<file path="src/rtl/rr_ready_queue.sv">
// Round-robin ready-queue dispatcher: a FIFO of ready PIDs feeding one running slot
// that handshakes with an external quantum timer.
module rr_ready_queue #(
  parameter int DEPTH = 8,
  parameter int PID_W = 5
) (
  input  logic                     clk,
  input  logic                     reset,
  input  logic                     add_valid,
  input  logic [PID_W-1:0]         add_pid,
  output logic                     add_ready,
  input  logic                     quantum_expired,
  input  logic                     kill,
  output logic                     timer_start,
  output logic [PID_W-1:0]         cur_pid,
  output logic                     running,
  output logic [$clog2(DEPTH):0]   count
);

  localparam int PTR_W = $clog2(DEPTH);
  localparam int CNT_W = PTR_W + 1;
  localparam logic [CNT_W-1:0] DEPTH_C    = CNT_W'(DEPTH);
  localparam logic [CNT_W-1:0] DEPTH_M1_C = CNT_W'(DEPTH - 1);

  typedef enum logic [1:0] {
    IDLE     = 2'd0,
    DISPATCH = 2'd1,
    RUN      = 2'd2
  } state_t;

  state_t             state_r;
  state_t             state_nxt;
  logic [PID_W-1:0]   mem [DEPTH];
  logic [PTR_W-1:0]   rd_ptr_r;
  logic [PTR_W-1:0]   wr_ptr_r;
  logic [CNT_W-1:0]   count_r;
  logic [PID_W-1:0]   cur_pid_r;
  logic               timer_start_r;
  logic               running_r;
  logic               pop;
  logic               requeue;
  logic               add_fire;
  logic               push;
  logic [PID_W-1:0]   push_data;

  // Next-state decode; pop and re-enqueue are FSM side effects.
  always_comb begin
    state_nxt = state_r;
    pop       = 1'b0;
    requeue   = 1'b0;
    case (state_r)
      IDLE: begin
        if (count_r != '0) begin
          pop       = 1'b1;
          state_nxt = DISPATCH;
        end else begin
          state_nxt = IDLE;
        end
      end
      DISPATCH: state_nxt = RUN;
      RUN: begin
        if (kill) begin
          state_nxt = IDLE;
        end else if (quantum_expired) begin
          requeue   = 1'b1;
          state_nxt = IDLE;
        end else begin
          state_nxt = RUN;
        end
      end
      default: state_nxt = IDLE;
    endcase
  end

  // Outside IDLE one slot stays reserved so a preempted PID always fits back in.
  always_comb begin
    add_ready = 1'b0;
    if (requeue) begin
      add_ready = 1'b0;
    end else if (state_r == IDLE) begin
      add_ready = (count_r < DEPTH_C);
    end else begin
      add_ready = (count_r < DEPTH_M1_C);
    end
  end

  assign add_fire  = add_valid && add_ready && (add_pid != '0);
  assign push      = add_fire || requeue;
  assign push_data = requeue ? cur_pid_r : add_pid;

  // Queue storage needs no reset; the pointers and count define its contents.
  always_ff @(posedge clk) begin
    if (push) begin
      mem[wr_ptr_r] <= push_data;
    end
  end

  // Pointers, occupancy, FSM state and registered outputs.
  always_ff @(posedge clk or posedge reset) begin
    if (reset) begin
      state_r       <= IDLE;
      rd_ptr_r      <= '0;
      wr_ptr_r      <= '0;
      count_r       <= '0;
      cur_pid_r     <= '0;
      timer_start_r <= 1'b0;
      running_r     <= 1'b0;
    end else begin
      state_r       <= state_nxt;
      timer_start_r <= (state_nxt == DISPATCH);
      running_r     <= (state_nxt != IDLE);
      count_r       <= count_r + CNT_W'(push) - CNT_W'(pop);
      if (push) begin
        wr_ptr_r <= wr_ptr_r + PTR_W'(1);
      end
      if (pop) begin
        rd_ptr_r  <= rd_ptr_r + PTR_W'(1);
        cur_pid_r <= mem[rd_ptr_r];
      end else if (state_r == RUN && state_nxt == IDLE) begin
        cur_pid_r <= '0;
      end
    end
  end

  assign timer_start = timer_start_r;
  assign running     = running_r;
  assign cur_pid     = cur_pid_r;
  assign count       = count_r;

endmodule

</file>
<file path="config.mk">
export PLATFORM = asap7
export DESIGN_NAME = rr_ready_queue
export DESIGN_NICKNAME = d
export VERILOG_FILES = /design/src/rtl/rr_ready_queue.sv
export SDC_FILE = /design/constraint.sdc
export NUM_CORES = 1
export LEC_CHECK = 0
export ABC_AREA = 1
export BUFFER_PORTS_ARGS = -buffer_cell BUFx2_ASAP7_75t_R
export CAP_MARGIN = 30
export CORE_MARGIN = 1
export CORE_UTILIZATION = 46
export CORNER = TC
export CTS_CLUSTER_DIAMETER = 8
export DETAILED_ROUTE_END_ITERATION = 6
export PLACE_DENSITY = 0.75
export SETUP_SLACK_MARGIN = 40.0
export SLEW_MARGIN = 10
export SYNTH_ARGS = -nofsm -noshare
export SYNTH_HDL_FRONTEND = slang
export SYNTH_SLANG_ARGS = --single-unit
</file>
<file path="constraint.sdc">
# times in ps, capacitances in fF
create_clock -name clk -period 845 [get_ports clk]
set_clock_uncertainty 10 [all_clocks]
set_input_delay 0 -clock clk [delete_from_list [all_inputs] [get_ports clk]]
set_output_delay 0 -clock clk [all_outputs]
set_load 1 [all_outputs]
</file>
======== Word-level counts from Yosys, hierarchy flattened ========
Memory sizes are Yosys's and may differ from the RTL's.
Index checks and enable logic that the tools add are counted.
Widths: inputs -> output; s select.
word-level totals
  memories ................................ 1
  bits in writable memories ............... 40
  output and inout port bits .............. 12
  flip-flop bits (word level) ............. 19
  bits of input ports ..................... 10
  word-level logic and storage cells ...... 43
operators by class
  eq/ne operators ......................... 3
  add/sub/neg operators ................... 4
  reduce and logical (&&, ||, !) cells .... 10
  order comparisons ....................... 2
  multiplexer cells ....................... 16
memory list
  memory  depth  width  rd ports  clocked after Yosys merged registers in  wr ports  RTL line  RTL
  mem     8      5      1         0                                        1         33        logic [PID_W-1:0] mem [DEPTH];
operators with widths
  cell                 count
  $mux 5               3
  $mux 1               10
  $add 3x1->3 const B  2
  $pmux 2 s3           1
  $reduce_bool 5->1    1
  $add 4x1->4          1
  $eq 2x1->1 const B   2
  $logic_not 2->1      2
  $lt 4x3->1 const B   1
  $lt 4x4->1 const B   1
  $mux 2               2
  $reduce_bool 2->1    2
  $reduce_bool 4->1    1
  $sub 4x1->4          1
  $logic_and 1x1->1    3
  $eq 2x2->1 const B   1
  $logic_or 1x1->1     1

======== Logic depth before layout (Yosys ltp) ========
Gate-level depths: netlist of the first run.
  depth after elaboration ................. 9
  gate-level depth with buffers ........... 11
  mapped depth without buffers ............ 10

======== Least setup slack after synthesis of the first run ========
Ideal clock, no wire load.
  path kind ............................... register -> register
  start ................................... reg state_r[1]
  end ..................................... mem mem[7][0]
  path buffers ............................ 0
  slack ................................... 526.1 ps
  cell stages (with the launch flop) ...... 11
  arrival time ............................ 290.6 ps
  setup time .............................. 18.3 ps
  data required time ...................... 816.7 ps
  period minus slack after synthesis ...... 318.9 ps
  path through ............................ DFFASRHQNx1 INVx2 NAND2x2 OAI21x1 NOR2x2 AOI21x1 NOR2x2 NAND2x2 NOR2x2 NOR2x1 AO21x2
between the ends
  cells in the longest elaborated chain, start to end .. 8
  elaborated cells on any way between the ends .. 11
  classes of those cells .................. eq/ne: 1; mux: 6; reduce/logical: 4
RTL lines
  item                                           RTL line  RTL
  start, declared                                31        state_t state_r;
  start signal, assigned                         109       state_r <= state_nxt;
  $eq 2x2->1 or $logic_not 2->1 (tied branches)  51, 80
  $mux 1 (on tied branches)                      51, 80
  $mux 1 (*)                                     78        if (requeue) begin
  via add_ready                                  11        output logic add_ready,
  $logic_and 1x1->1 (*) (2 in series)            87        assign add_fire = add_valid && add_ready && (add_pid != '0);
  $logic_or 1x1->1 (*)                           88        assign push = add_fire || requeue;
  $mux 1 (*)                                     93        if (push) begin
  $mux 1 (implied by the code) (*)               94        mem[wr_ptr_r] <= push_data;
  end, declared                                  33
The timed path passes the listed nets; every way through them passes the cells marked *.

======== Final worst setup path of the first run ========
  start ................................... reg state_r[1]
  end ..................................... mem mem[6][0]
between the ends
  cells in the longest elaborated chain, start to end .. 8
  elaborated cells on any way between the ends .. 11
  classes of those cells .................. eq/ne: 1; mux: 6; reduce/logical: 4
RTL lines
  item                                           RTL line
  $eq 2x2->1 or $logic_not 2->1 (tied branches)  51, 80
  $mux 1 (on tied branches)                      51, 80
  $mux 1                                         78
  $logic_and 1x1->1 (2 in series)                87
  $logic_or 1x1->1                               88
  $mux 1                                         93
  $mux 1 (implied by the code)                   94
Parallel ways exist; a longest one is shown, timed or not.

==> impl_results.md, run 1 <==
* Number of synthesized register bits at between 50 and 60
* Crit path from: state_r[1]$_DFF_PP0_
* Clock root cell: BUFx2
* CTS buffer count at 9
* Pwr/cell area at 9710 nW/µm²
* Routed length per instance at about 1.8 µm
* Yosys top cell area share at 26.7%
* Setup crit end: mem[6][0]$_DFFE_PP_
* Hpwl dp at roughly 590 µm
* Row Count at 35
* Worst endpoint required time at 879 ps
* DRT Pass-1 Iters at 4
* Ranking of synthesized cells by area: DFFHQNx1, DFFASRHQNx1, OAI21x1, AO21x1, NAND2x1
* Layout cell share with drive strength beyond 1 at 27.7%
* Crit Reg-Reg Startpoint: state_r[1]$_DFF_PP0_
* Min-Delay Path Class: input pin to flop
* WHS at between 10 and 15 ps
* CTS tree: built
* Setup total negative slack at 0 ps
* DRT antenna net count at 0
* Total GRT Usage at about 7.3%
* Synth Instances at between 300 and 400
* Period utilization at about 44%
* Post-route cell area at 48.9 µm²
* Avg Cell Area, Syn at ~0.14 µm²
* Reg2Reg Depth at 9
* Kind of critical path: flop to flop
* RSZ-0062 raised after global routing: no
* GPL Wtd Cong at 0.565
* Measured slew at the worst slew-check pin at about 110 ps
* Fmax at 2710 MHz
* First-pass GRT wire length at roughly 1300 µm
* Ports at 22
* Die Y at around 12 µm
* Nets at around 380
* Maximum VDD drop at ~2.4 mV
* Via count at between 2000 and 3000
* Hold Violations, Final at 0
* YS warnings at 1
* Yosys top cell by area: DFFHQNx1
* Final core utilization at between 50% and 60%
* Placed cell areas at 46.5 µm²
* Min Tclk post-route at ~370 ps
* Dpl cells at 414
* Congestion Overflow GR at 0
* Crit Path Max Fanout at 10
* Sequential area share after synthesis at a little over two fifths
* Post-synthesis cell area at 43.7 µm²
* Number of global-route vias before repair at 2644
* Worst skew pair latency at a little over 60 ps
* Area grow syn2layout at 11.9%
* Status: finished clean
* Worst setup EP type: flop
* DR DRC count at 0
* Starting DRT DRC Count at 56
* Final slew viol count at 0
* Post-Route WL at between 700 and 800 µm
* CTS sink cnt at 58
* Final setup viols at 0
* R2R Setup Slk at roughly 480 ps
* Library cells used by synthesis at 27
* Die Width at roughly 12 µm
* Starting Density at a little under half
* IO buf count at 21
* Clock transition at the registers of the reported paths at roughly 31 ps
* Pleak at between 30 and 40 nW
* CP startpoint kind: flop
* Longest Clk Path Bufs at 2
* Htree depth at 3
* Crit path DAT at roughly 400 ps
* Core Box Area at slightly above 90 µm²
* DR vias/cell at between 6 and 7
* Worst r2r dst: mem[6][0]$_DFFE_PP_
* Area of the die at 138 µm²
* Largest net degree at the start of global routing at 16
* Rel. slew slack at about 65%
* Ant diodes at 0
* Non-filler instance count after layout at 445
* Max Cap Violations at 0
## cells in the final DEF, fill, tap and decap left out, types with 4 or more instances in the layout
cell	Yosys	layout
INVx2	4	4
NOR2x2	6	6
XOR2x2	7	7
OR3x1	5	5
AO21x2	10	10
BUFx2	8	47
TIEHIx1	1	18
INVx1	28	28
AOI21x1	5	5
DFFHQNx1	40	40
AND3x1	11	11
NAND2x1	36	36
NOR2x1	30	30
OAI21x1	37	37
OA21x2	6	6
AO21x1	36	36
OA211x2	10	10
DFFASRHQNx1	18	18
AND2x2	4	4
## layout make-up
cell class | count | area (µm²)
timing repair buffer | 36 | 2.62
inverter | 32 | 1.46
multi-input combinational | 215 | 22.2
fill | 471 | 42.9
tie | 18 | 0.787
clock inverter | 2 | 0.146
sequential | 58 | 18.5
clock buffer | 14 | 1.15
tap | 70 | 2.04
## routing by layer
metal / track usage [%] / vias to the layer above / wire length, µm
M1: - / 1133 / -
M2: 16.5 / 1556 / 311
M3: 14.2 / 145 / 380
M4: 2.40 / 39 / 63
M5: 2.97 / 0 / 34
M6: 0 / 0 / 0
M7: 0 / - / 0
## metrics by stage
| stage | setup WS (ps) | power, mW |
|---|---|---|
| final | 476 | 0.475 |
| after global placement | 485 | 0.424 |
| after CTS | 478 | 0.476 |
| after detailed placement | 482 | 0.427 |
| after floorplan | 526 | 0.400 |
| after global routing | 457 | 0.493 |
## cells in the mapped netlist (all sizes together)
cell type and n:
DFFHQN 40, FA 1, AOI21 5, TIEHI 1
AND2 4, NOR2 36, AO21 46, OAI21 37
AND4 1, OR3 5, XOR2 7, NAND3 3
OA211 10, BUF 15, AND3 11, INV 32
NAND2 39, NOR3 2, OA21 6, XNOR2 2
DFFASRHQN 18
## logic make-up (layout without fill, tap and decap cells)
logic type	after synthesis	in the layout	share of synthesized area, %
adders and majority gates	1	1	0.467
xor gates and xnor gates	9	9	3.30
other	1	18	0.100
and+or+nand+nor	101	101	22.3
AOI/OAI and AO/OA	104	104	24.8
DFF	58	58	42.3
buffers and inverters	47	84	6.74
## critical path, stage by stage (launching register included)
cell and delay (ps):
DFFASRHQNx1 88, INVx2 20, NAND2x2 14, NOR2x1 25, INVx1 28, OAI21x1 25
AND2x2 34, AND3x1 69, NAND2x1 22, OAI21x1 11
## what timing repair did
| item | CTS | global route |
|---|---|---|
| resized for setup | 0 | 0 |
| endpoints found under the hold margin | 23 | 0 |
| hold buffers | 15 | 0 |
| setup buffers | 0 | 0 |
## state kept, by name (all words and copies together) (netlist names)
name / count
mem: 40
cur_pid: 5
count: 4
rd_ptr_r: 3
wr_ptr_r: 3
running: 1
state_r: 1
timer_start: 1
## report_power, final
part	switching, mW	internal [mW]	leakage [nW]
Combinational	0.113	0.111	20.7
Sequential	0.0443	0.158	12.4
Clock	0.0290	0.0202	1.31
Total	0.186	0.289	34.4
## worst min-delay path by stage
| stage | startpoint | end | slack (ps) | cells after the start |
|---|---|---|---|---|
| final | add_pid[2] | mem[6][2]$_DFFE_PP_ | 10 | 4 |
| after global placement | reset | count[2]$_DFF_PP0_ | 33 | 2 |
| after global routing | add_pid[2] | mem[3][2]$_DFFE_PP_ | 8 | 3 |
| after floorplan | reset | count[0]$_DFF_PP0_ | 5 | 1 |
| after CTS | add_pid[1] | mem[3][1]$_DFFE_PP_ | 8 | 3 |
| after detailed placement | reset | count[0]$_DFF_PP0_ | 33 | 2 |
Note: power is estimated with default switching activity, not from simulation.
==> run 2: changes to the inputs <==
--- a/config.mk
+++ b/config.mk
@@ -5,7 +5,7 @@
 export SDC_FILE = /design/constraint.sdc
 export NUM_CORES = 1
 export LEC_CHECK = 0
-export ABC_AREA = 1
+export ABC_AREA = 0
 export BUFFER_PORTS_ARGS = -buffer_cell BUFx2_ASAP7_75t_R
 export CAP_MARGIN = 30
 export CORE_MARGIN = 1
==> constraint.sdc (replaced) <==
# times in ps, capacitances in fF
create_clock -name clk -period 350 [get_ports clk]
set_clock_uncertainty 10 [all_clocks]
set_input_delay 0 -clock clk [delete_from_list [all_inputs] [get_ports clk]]
set_output_delay 0 -clock clk [all_outputs]
set_load 1 [all_outputs]
==> run 2 against run 1 <==
Compared with the run above:
- clock power rose to 2.8 times the previous value
- core utilization up 2.1 points
- via count grew 7.0%
- design area is 3.9% higher
- first-iteration DRC count grew 89%
- register-to-register slack worse by 460 ps
- non-clock buffer count is 21 higher
- synthesized cell count increased by 1.6%
- sequential power is 120% higher
- sequential cell count stayed put
- die area increased by 0.43%
- synthesized area increased by 0.53%
- critical path type unchanged
- largest cell class unchanged
==> impl_results.md, run 2 <==
* Critical path's most frequent cell: XNOR2x2
* Min Tclk post-route at ~340 ps
* Nets at 403
* Row Count at 35
* Maximum VDD drop at just under 8 mV
* Top cells by count, synth: INVx1, AOI21x1, DFFHQNx1, AND3x1, NAND2x1
* Setup crit end: count[2]$_DFF_PP0_
* Worst-path cell chain: AND2x2 > OA21x2 > AOI21x1 > XNOR2x2 > OR2x2 > FAx1 > XNOR2x2 > XNOR2x2
* RSZ-0062 raised after global routing: yes
* Area of the multi-input gates at approximately 21 µm²
* YS warnings at 1
* Dpl ws at ~12 ps
* Top cell family by delay on the critical path: XOR/XNOR gates
* Worst endpoint required time at around 380 ps
* Crit Reg-Reg Startpoint: state_r[1]$_DFF_PP0_
* Fmax at 2980 MHz
* Fillers at between 400 and 500
* Kind of critical path: flop to flop
* DR vias/cell at about 6.6
* Total power at between 1 and 1.5 mW
* Max Cap Violations at 0
* Sequential area share after synthesis at 42.1%
* Starting Density at between 40 and 50%
* CTS sink cnt at 58
* CTS buffer count at 9
* Post-Route WL at 801 µm
* Final setup viols at 0
* CTS tree: built
* Count leader, synth: INVx1
* Ant diodes at 0
* CP Depth at 8
* Period utilization at between 90 and 100%
* Crit Path Max Fanout at 3
* Post-synthesis cell area at roughly 44 µm²
* Pleak at between 30 and 40 nW
* Commonest non-fill, non-tap cells in the layout: BUFx2, INVx1, AOI21x1, DFFHQNx1, AND3x1
* M4 routed WL at slightly above 70 µm
* Pwr/cell area at between 20000 and 25000 nW/µm²
* Congestion Overflow GR at 0
* Hpwl dp at ~560 µm
* Post-synth top flop: DFFHQNx1
* CP startpoint kind: flop
* Ports at 22
* Setup WS post-layout at roughly 15 ps
* Largest Register: mem
* Worst skew pair latency at between 60 and 70 ps
* R2R Setup Slk at 15 ps
* Ranking of synthesized cells by area: DFFHQNx1, DFFASRHQNx1, AOI21x1, AND3x1, OA211x2
* First-pass GRT wire length at about 1300 µm
* GPL Wtd Cong at between 0.5 and 0.6
* Total GRT Usage at 7.51%
* Reg2Reg Depth at 8
* Starting DRT DRC Count at between 100 and 150
* Die Y at approximately 12 µm
* Uppermost layer routed: M5
* DR DRC count at 0
* DRT Pass-1 Iters at 4
* M3 WL at around 390 µm
* Min-Delay Path Class: input pin to flop
* Crit-path slowest cell: DFFASRHQNx1
* Ys async rst share at around 31%
* Worst setup EP type: flop
* Library cells used by synthesis at 30
* Max FFs per register at 40
* Core Box Area at roughly 92 µm²
* Worst r2r dst: count[2]$_DFF_PP0_
* Commonest non-fill, non-tap cell in the layout: BUFx2
* DRT antenna net count at 0
* Worst path buffer plus inverter count at 0
* Rel. slew slack at between 50% and 60%
* Hold Violations, Final at 0
* Yosys top cell by area: DFFHQNx1
* Htree depth at 3
* Crit path from: state_r[1]$_DFF_PP0_
* Synth Instances at between 300 and 400
* Number of synthesized register bits at slightly below 60
* Final slew viol count at 0
* Area grow syn2layout at 15.7%
* Routed length per instance at ~1.7 µm
* Area of the die at around 140 µm²
* Max incr delay on CP at 69 ps
* Avg Cell Area, Syn at around 0.13 µm²
* Via count at between 3000 and 4000
* M2 WL at slightly above 300 µm
* Yosys top cell area share at about a quarter
* Largest net degree at the start of global routing at 44
* Non-filler instance count after layout at between 400 and 500
* Status: finished clean
* Layout cell share with drive strength beyond 1 at a little over a third
* Clock transition at the registers of the reported paths at 30 ps
* Crit path DAT at between 300 and 400 ps
* Die Width at 11.8 µm
* Clock root cell: BUFx2
* Number of global-route vias before repair at roughly 2700
* IO buf count at 21
* Dpl cells at about 430
* Measured slew at the worst slew-check pin at around 140 ps
* Longest Clk Path Bufs at 2
* Register area at around 18 µm²
run 2: cell types whose count changed after synthesis, sizes merged, moves of 9 or more:
cell / delta
OA21: +12
OAI21: -35
AO21: -44
OR3: +9
NOR2: -30
OA211: +11
NAND2: -12
INV: +17
AND3: +25
AOI21: +36
run 2: what timing repair did:
action                                  CTS  global route
endpoints found under the setup margin   11            26
setup buffers                             5             1
endpoints found under the hold margin    35             2
resized for setup                         1             7
hold buffers                             16             2
pin swaps                                 3             0
run 2: cell families (layout without fill, tap and decap cells):
kind of cell | Yosys count | in the layout | share of synthesized area (%)
other cells | 1 | 18 | 0.0995
simple gates | 99 | 99 | 20.3
flops | 58 | 58 | 42.1
xor+xnor | 9 | 9 | 3.35
fa+ha+maj | 1 | 1 | 0.464
buf+inv | 68 | 122 | 10.5
compound gates | 90 | 90 | 23.2
run 2: how the worst min path moves through the flow:
| stage | from | end | slack (ps) | depth (start not counted) |
|---|---|---|---|---|
| after floorplan | quantum_expired | state_r[1]$_DFF_PP0_ | 2 | 2 |
| after global placement | quantum_expired | state_r[1]$_DFF_PP0_ | 24 | 3 |
| after detailed placement | quantum_expired | state_r[1]$_DFF_PP0_ | 25 | 3 |
| after CTS | add_pid[3] | mem[7][3]$_DFFE_PP_ | 0.1 | 5 |
| after global routing | add_pid[1] | mem[7][1]$_DFFE_PP_ | 0.5 | 5 |
| final | add_pid[1] | mem[7][1]$_DFFE_PP_ | 4 | 5 |
run 2: report_power, final:
part	internal (mW)	total [mW]	switching, mW	leakage (nW)
logic	0.287	0.563	0.276	24.4
registers	0.362	0.438	0.0760	12.2
clock network	0.0663	0.137	0.0704	1.71
total	0.715	1.14	0.423	38.3
run 2: routing by layer:
layer / vias up / GRT usage (%)
M5: 0 / 3.42
M2: 1672 / 18.0
M7: - / 0
M1: 1214 / -
M6: 0 / 0
M3: 163 / 13.8
M4: 25 / 1.72
run 2: layout make-up:
class | instances | area share [%]
Timing Repair Buffer | 57 | 9.21
Clock buffer | 15 | 2.84
Multi-Input combinational cell | 199 | 41.5
Tap cell | 70 | 4.02
Sequential cell | 58 | 36.4
Inverter | 49 | 4.36
Tie cell | 18 | 1.55
Clock inverter | 1 | 0.143
run 2: through the flow:
step           TNS, ps  util, %  hold slack [ps]  instance area [µm²]
6_report             0     55.3             3.53                 50.8
5_1_grt              0     55.3            0.550                 50.8
3_5_place_dp         0     51.1             24.7                 47.0
4_1_cts              0     54.6            0.104                 50.2
3_3_place_gp         0     51.1             24.0                 47.0
2_1_floorplan    -7.79        -             1.60                 44.7
run 2: worst min-delay path: stages:
cell	delay [ps]
BUFx2	15
BUFx2	19
INVx1	8
OA21x2	35
AOI21x1	13
==> run 3: changes to the inputs <==
--- a/config.mk
+++ b/config.mk
@@ -9,11 +9,12 @@
 export BUFFER_PORTS_ARGS = -buffer_cell BUFx2_ASAP7_75t_R
 export CAP_MARGIN = 30
 export CORE_MARGIN = 1
-export CORE_UTILIZATION = 46
+export CORE_UTILIZATION = 50
 export CORNER = TC
 export CTS_CLUSTER_DIAMETER = 8
 export DETAILED_ROUTE_END_ITERATION = 6
-export PLACE_DENSITY = 0.75
+export PLACE_DENSITY = 0.8
+export REMOVE_ABC_BUFFERS = 1
 export SETUP_SLACK_MARGIN = 40.0
 export SLEW_MARGIN = 10
 export SYNTH_ARGS = -nofsm -noshare
==> run 3 against run 2 <==
Compared with the run above:
- core utilization rose by 3.5 points
- non-clock buffer count rose by 3
- first-iteration DRC count fell by 25%
- cell count rose by 0.21%
- critical path type unchanged
- critical endpoint unchanged
- largest power group unchanged
==> impl_results.md, run 3 (synthesis results as in run 2) <==
* Longest Clk Path Bufs at 2
* Maximum VDD drop at about 6 mV
* GPL Wtd Cong at about 0.58
* Die Width at about 11 µm
* CTS buffer count at 9
* CTS sink cnt at 58
* Core Box Area at 85.8 µm²
* Crit path DAT at between 300 and 400 ps
* Kind of critical path: flop to flop
* HP Start: quantum_expired
* Min-Delay Path Class: input pin to flop
* Total power at approximately 1.1 mW
* Rel. slew slack at about three fifths
* Hold path depth at 5
* DR vias/cell at around 6.5
* DRT antenna net count at 0
* Pleak at ~38 nW
* Reg2Reg Depth at 8
* Crit-path slowest cell: DFFASRHQNx1
* Congestion Overflow GR at 0
* Total GRT Usage at 7.96%
* Worst setup EP type: flop
* Starting Density at 51.2%
* First-pass GRT wire length at roughly 1300 µm
* Period utilization at between 90% and 100%
* Ant diodes at 0
* Starting DRT DRC Count at 80
* Worst endpoint required time at 389 ps
* CTS tree: built
* Critical path's most frequent cell: XNOR2x2
* DR DRC count at 0
* Final core utilization at approximately three fifths
* Clock transition at the registers of the reported paths at ~30 ps
* Max incr delay on CP at 68 ps
* End point of the worst hold path: cur_pid[0]$_DFFE_PP0P_
* CP startpoint kind: flop
* Hold Violations, Final at 0
* M2 WL at around 310 µm
* Crit Path Max Fanout at 3
* IO buf count at 21
* Commonest non-fill, non-tap cells in the layout: BUFx2, INVx1, AOI21x1, DFFHQNx1, AND3x1
* Area of the die at 129 µm²
* Fmax at between 2000 and 3000 MHz
* Row Count at 34
* Htree depth at 3
* Clock root cell: BUFx2
* Min Tclk post-route at between 300 and 400 ps
* Max Cap Violations at 0
* Max FFs per register at 40
* Ports at 22
* Post-Route WL at about 780 µm
* Via count at 3061
* Worst-path cell chain: OR3x1 > OA21x2 > AOI21x1 > XNOR2x2 > OR2x2 > FAx1 > XNOR2x2 > XNOR2x2
* Area grow syn2layout at 14.9%
* Commonest non-fill, non-tap cell in the layout: BUFx2
* Die Y at 11.4 µm
* Routed length per instance at 1.66 µm
* Nets at 406
* Worst r2r dst: count[2]$_DFF_PP0_
* M4 routed WL at about 67 µm
* Final setup viols at 0
* M3 WL at 380 µm
* DRT Pass-1 Iters at 3
* Status: finished clean
* Hpwl dp at ~560 µm
* Pwr/cell area at 22100 nW/µm²
* Measured slew at the worst slew-check pin at around 130 ps
* Layout cell share with drive strength beyond 1 at a little over a third
* Largest Register: mem
* Crit Reg-Reg Startpoint: count[2]$_DFF_PP0_
* Number of global-route vias before repair at approximately 2800
* Largest net degree at the start of global routing at 44
* Worst skew pair latency at 62 ps
* R2R Setup Slk at 14 ps
* Final slew viol count at 0
* RSZ-0062 raised after global routing: yes
## run 3: cell types whose count changed in the layout (fill, tap and decap cells not counted), sizes merged
cell and delta:
BUF +3
## run 3: how the worst max path moves through the flow
stage                    startpoint            endpoint  slack (ps)  cells after the start
2_1_floorplan  state_r[1]$_DFF_PP0_  count[2]$_DFF_PP0_         -42                      8
3_3_place_gp     count[2]$_DFF_PP0_  count[2]$_DFF_PP0_          18                      8
3_5_place_dp     count[2]$_DFF_PP0_  count[2]$_DFF_PP0_          10                      8
4_1_cts          count[0]$_DFF_PP0_  count[2]$_DFF_PP0_          18                      8
5_1_grt          count[2]$_DFF_PP0_  count[2]$_DFF_PP0_          12                      8
6_report         count[2]$_DFF_PP0_  count[2]$_DFF_PP0_          14                      8
## run 3: timing repair
action,4_1_cts,5_1_grt
setup endpoints to repair,1,11
pin swaps,1,0
endpoints found under the hold margin,36,4
resized for setup,0,0
setup buffers,4,1
hold buffers,17,3
## run 3: layout make-up
class                   count  area [µm²]
clock buffers              15        1.36
clock inverters             1      0.0729
fillers                   421        35.3
inverters                  49        2.22
multi-input cells         199        20.8
flip-flops and latches     58        18.5
well taps                  68        1.98
tie cells                  18       0.787
repair buffers             60        4.77
## run 3: worst max-delay path, delay by kind of cell (launching register included)
family / cells / cell delay (ps)
xor gates and xnor gates: 3 / 111
adders and majority gates: 1 / 25
AOI/OAI and AO/OA: 2 / 47
DFF: 1 / 68
and+or+nand+nor: 2 / 62
## run 3: through the flow
stage	TNS [ps]	instances	instance area, µm²	hold slack [ps]	worst slack, ps
finish	0	468	50.5	5.11	14.4
global route	0	468	50.5	4.65	12.2
CTS	0	464	50.1	0.0245	18.5
detailed placement	0	427	47.1	25.6	9.93
global placement	0	427	47.1	24.7	17.8
floorplan	-42.2	324	42.3	1.66	-42.2
## run 3: layer usage
metal | GRT usage [%] | vias to the layer above | share of wire, %
M1 | - | 1221 | -
M2 | 19.0 | 1675 | 40
M3 | 15.5 | 148 | 49
M4 | 1.98 | 17 | 8.6
M5 | 2.45 | 0 | 1.8
M6 | 0 | 0 | 0
M7 | 0 | - | 0
## run 3: where the power goes
group	internal (mW)	total (mW)	switching (mW)
logic	0.282	0.550	0.268
registers	0.362	0.437	0.0751
clock network	0.0596	0.129	0.0694
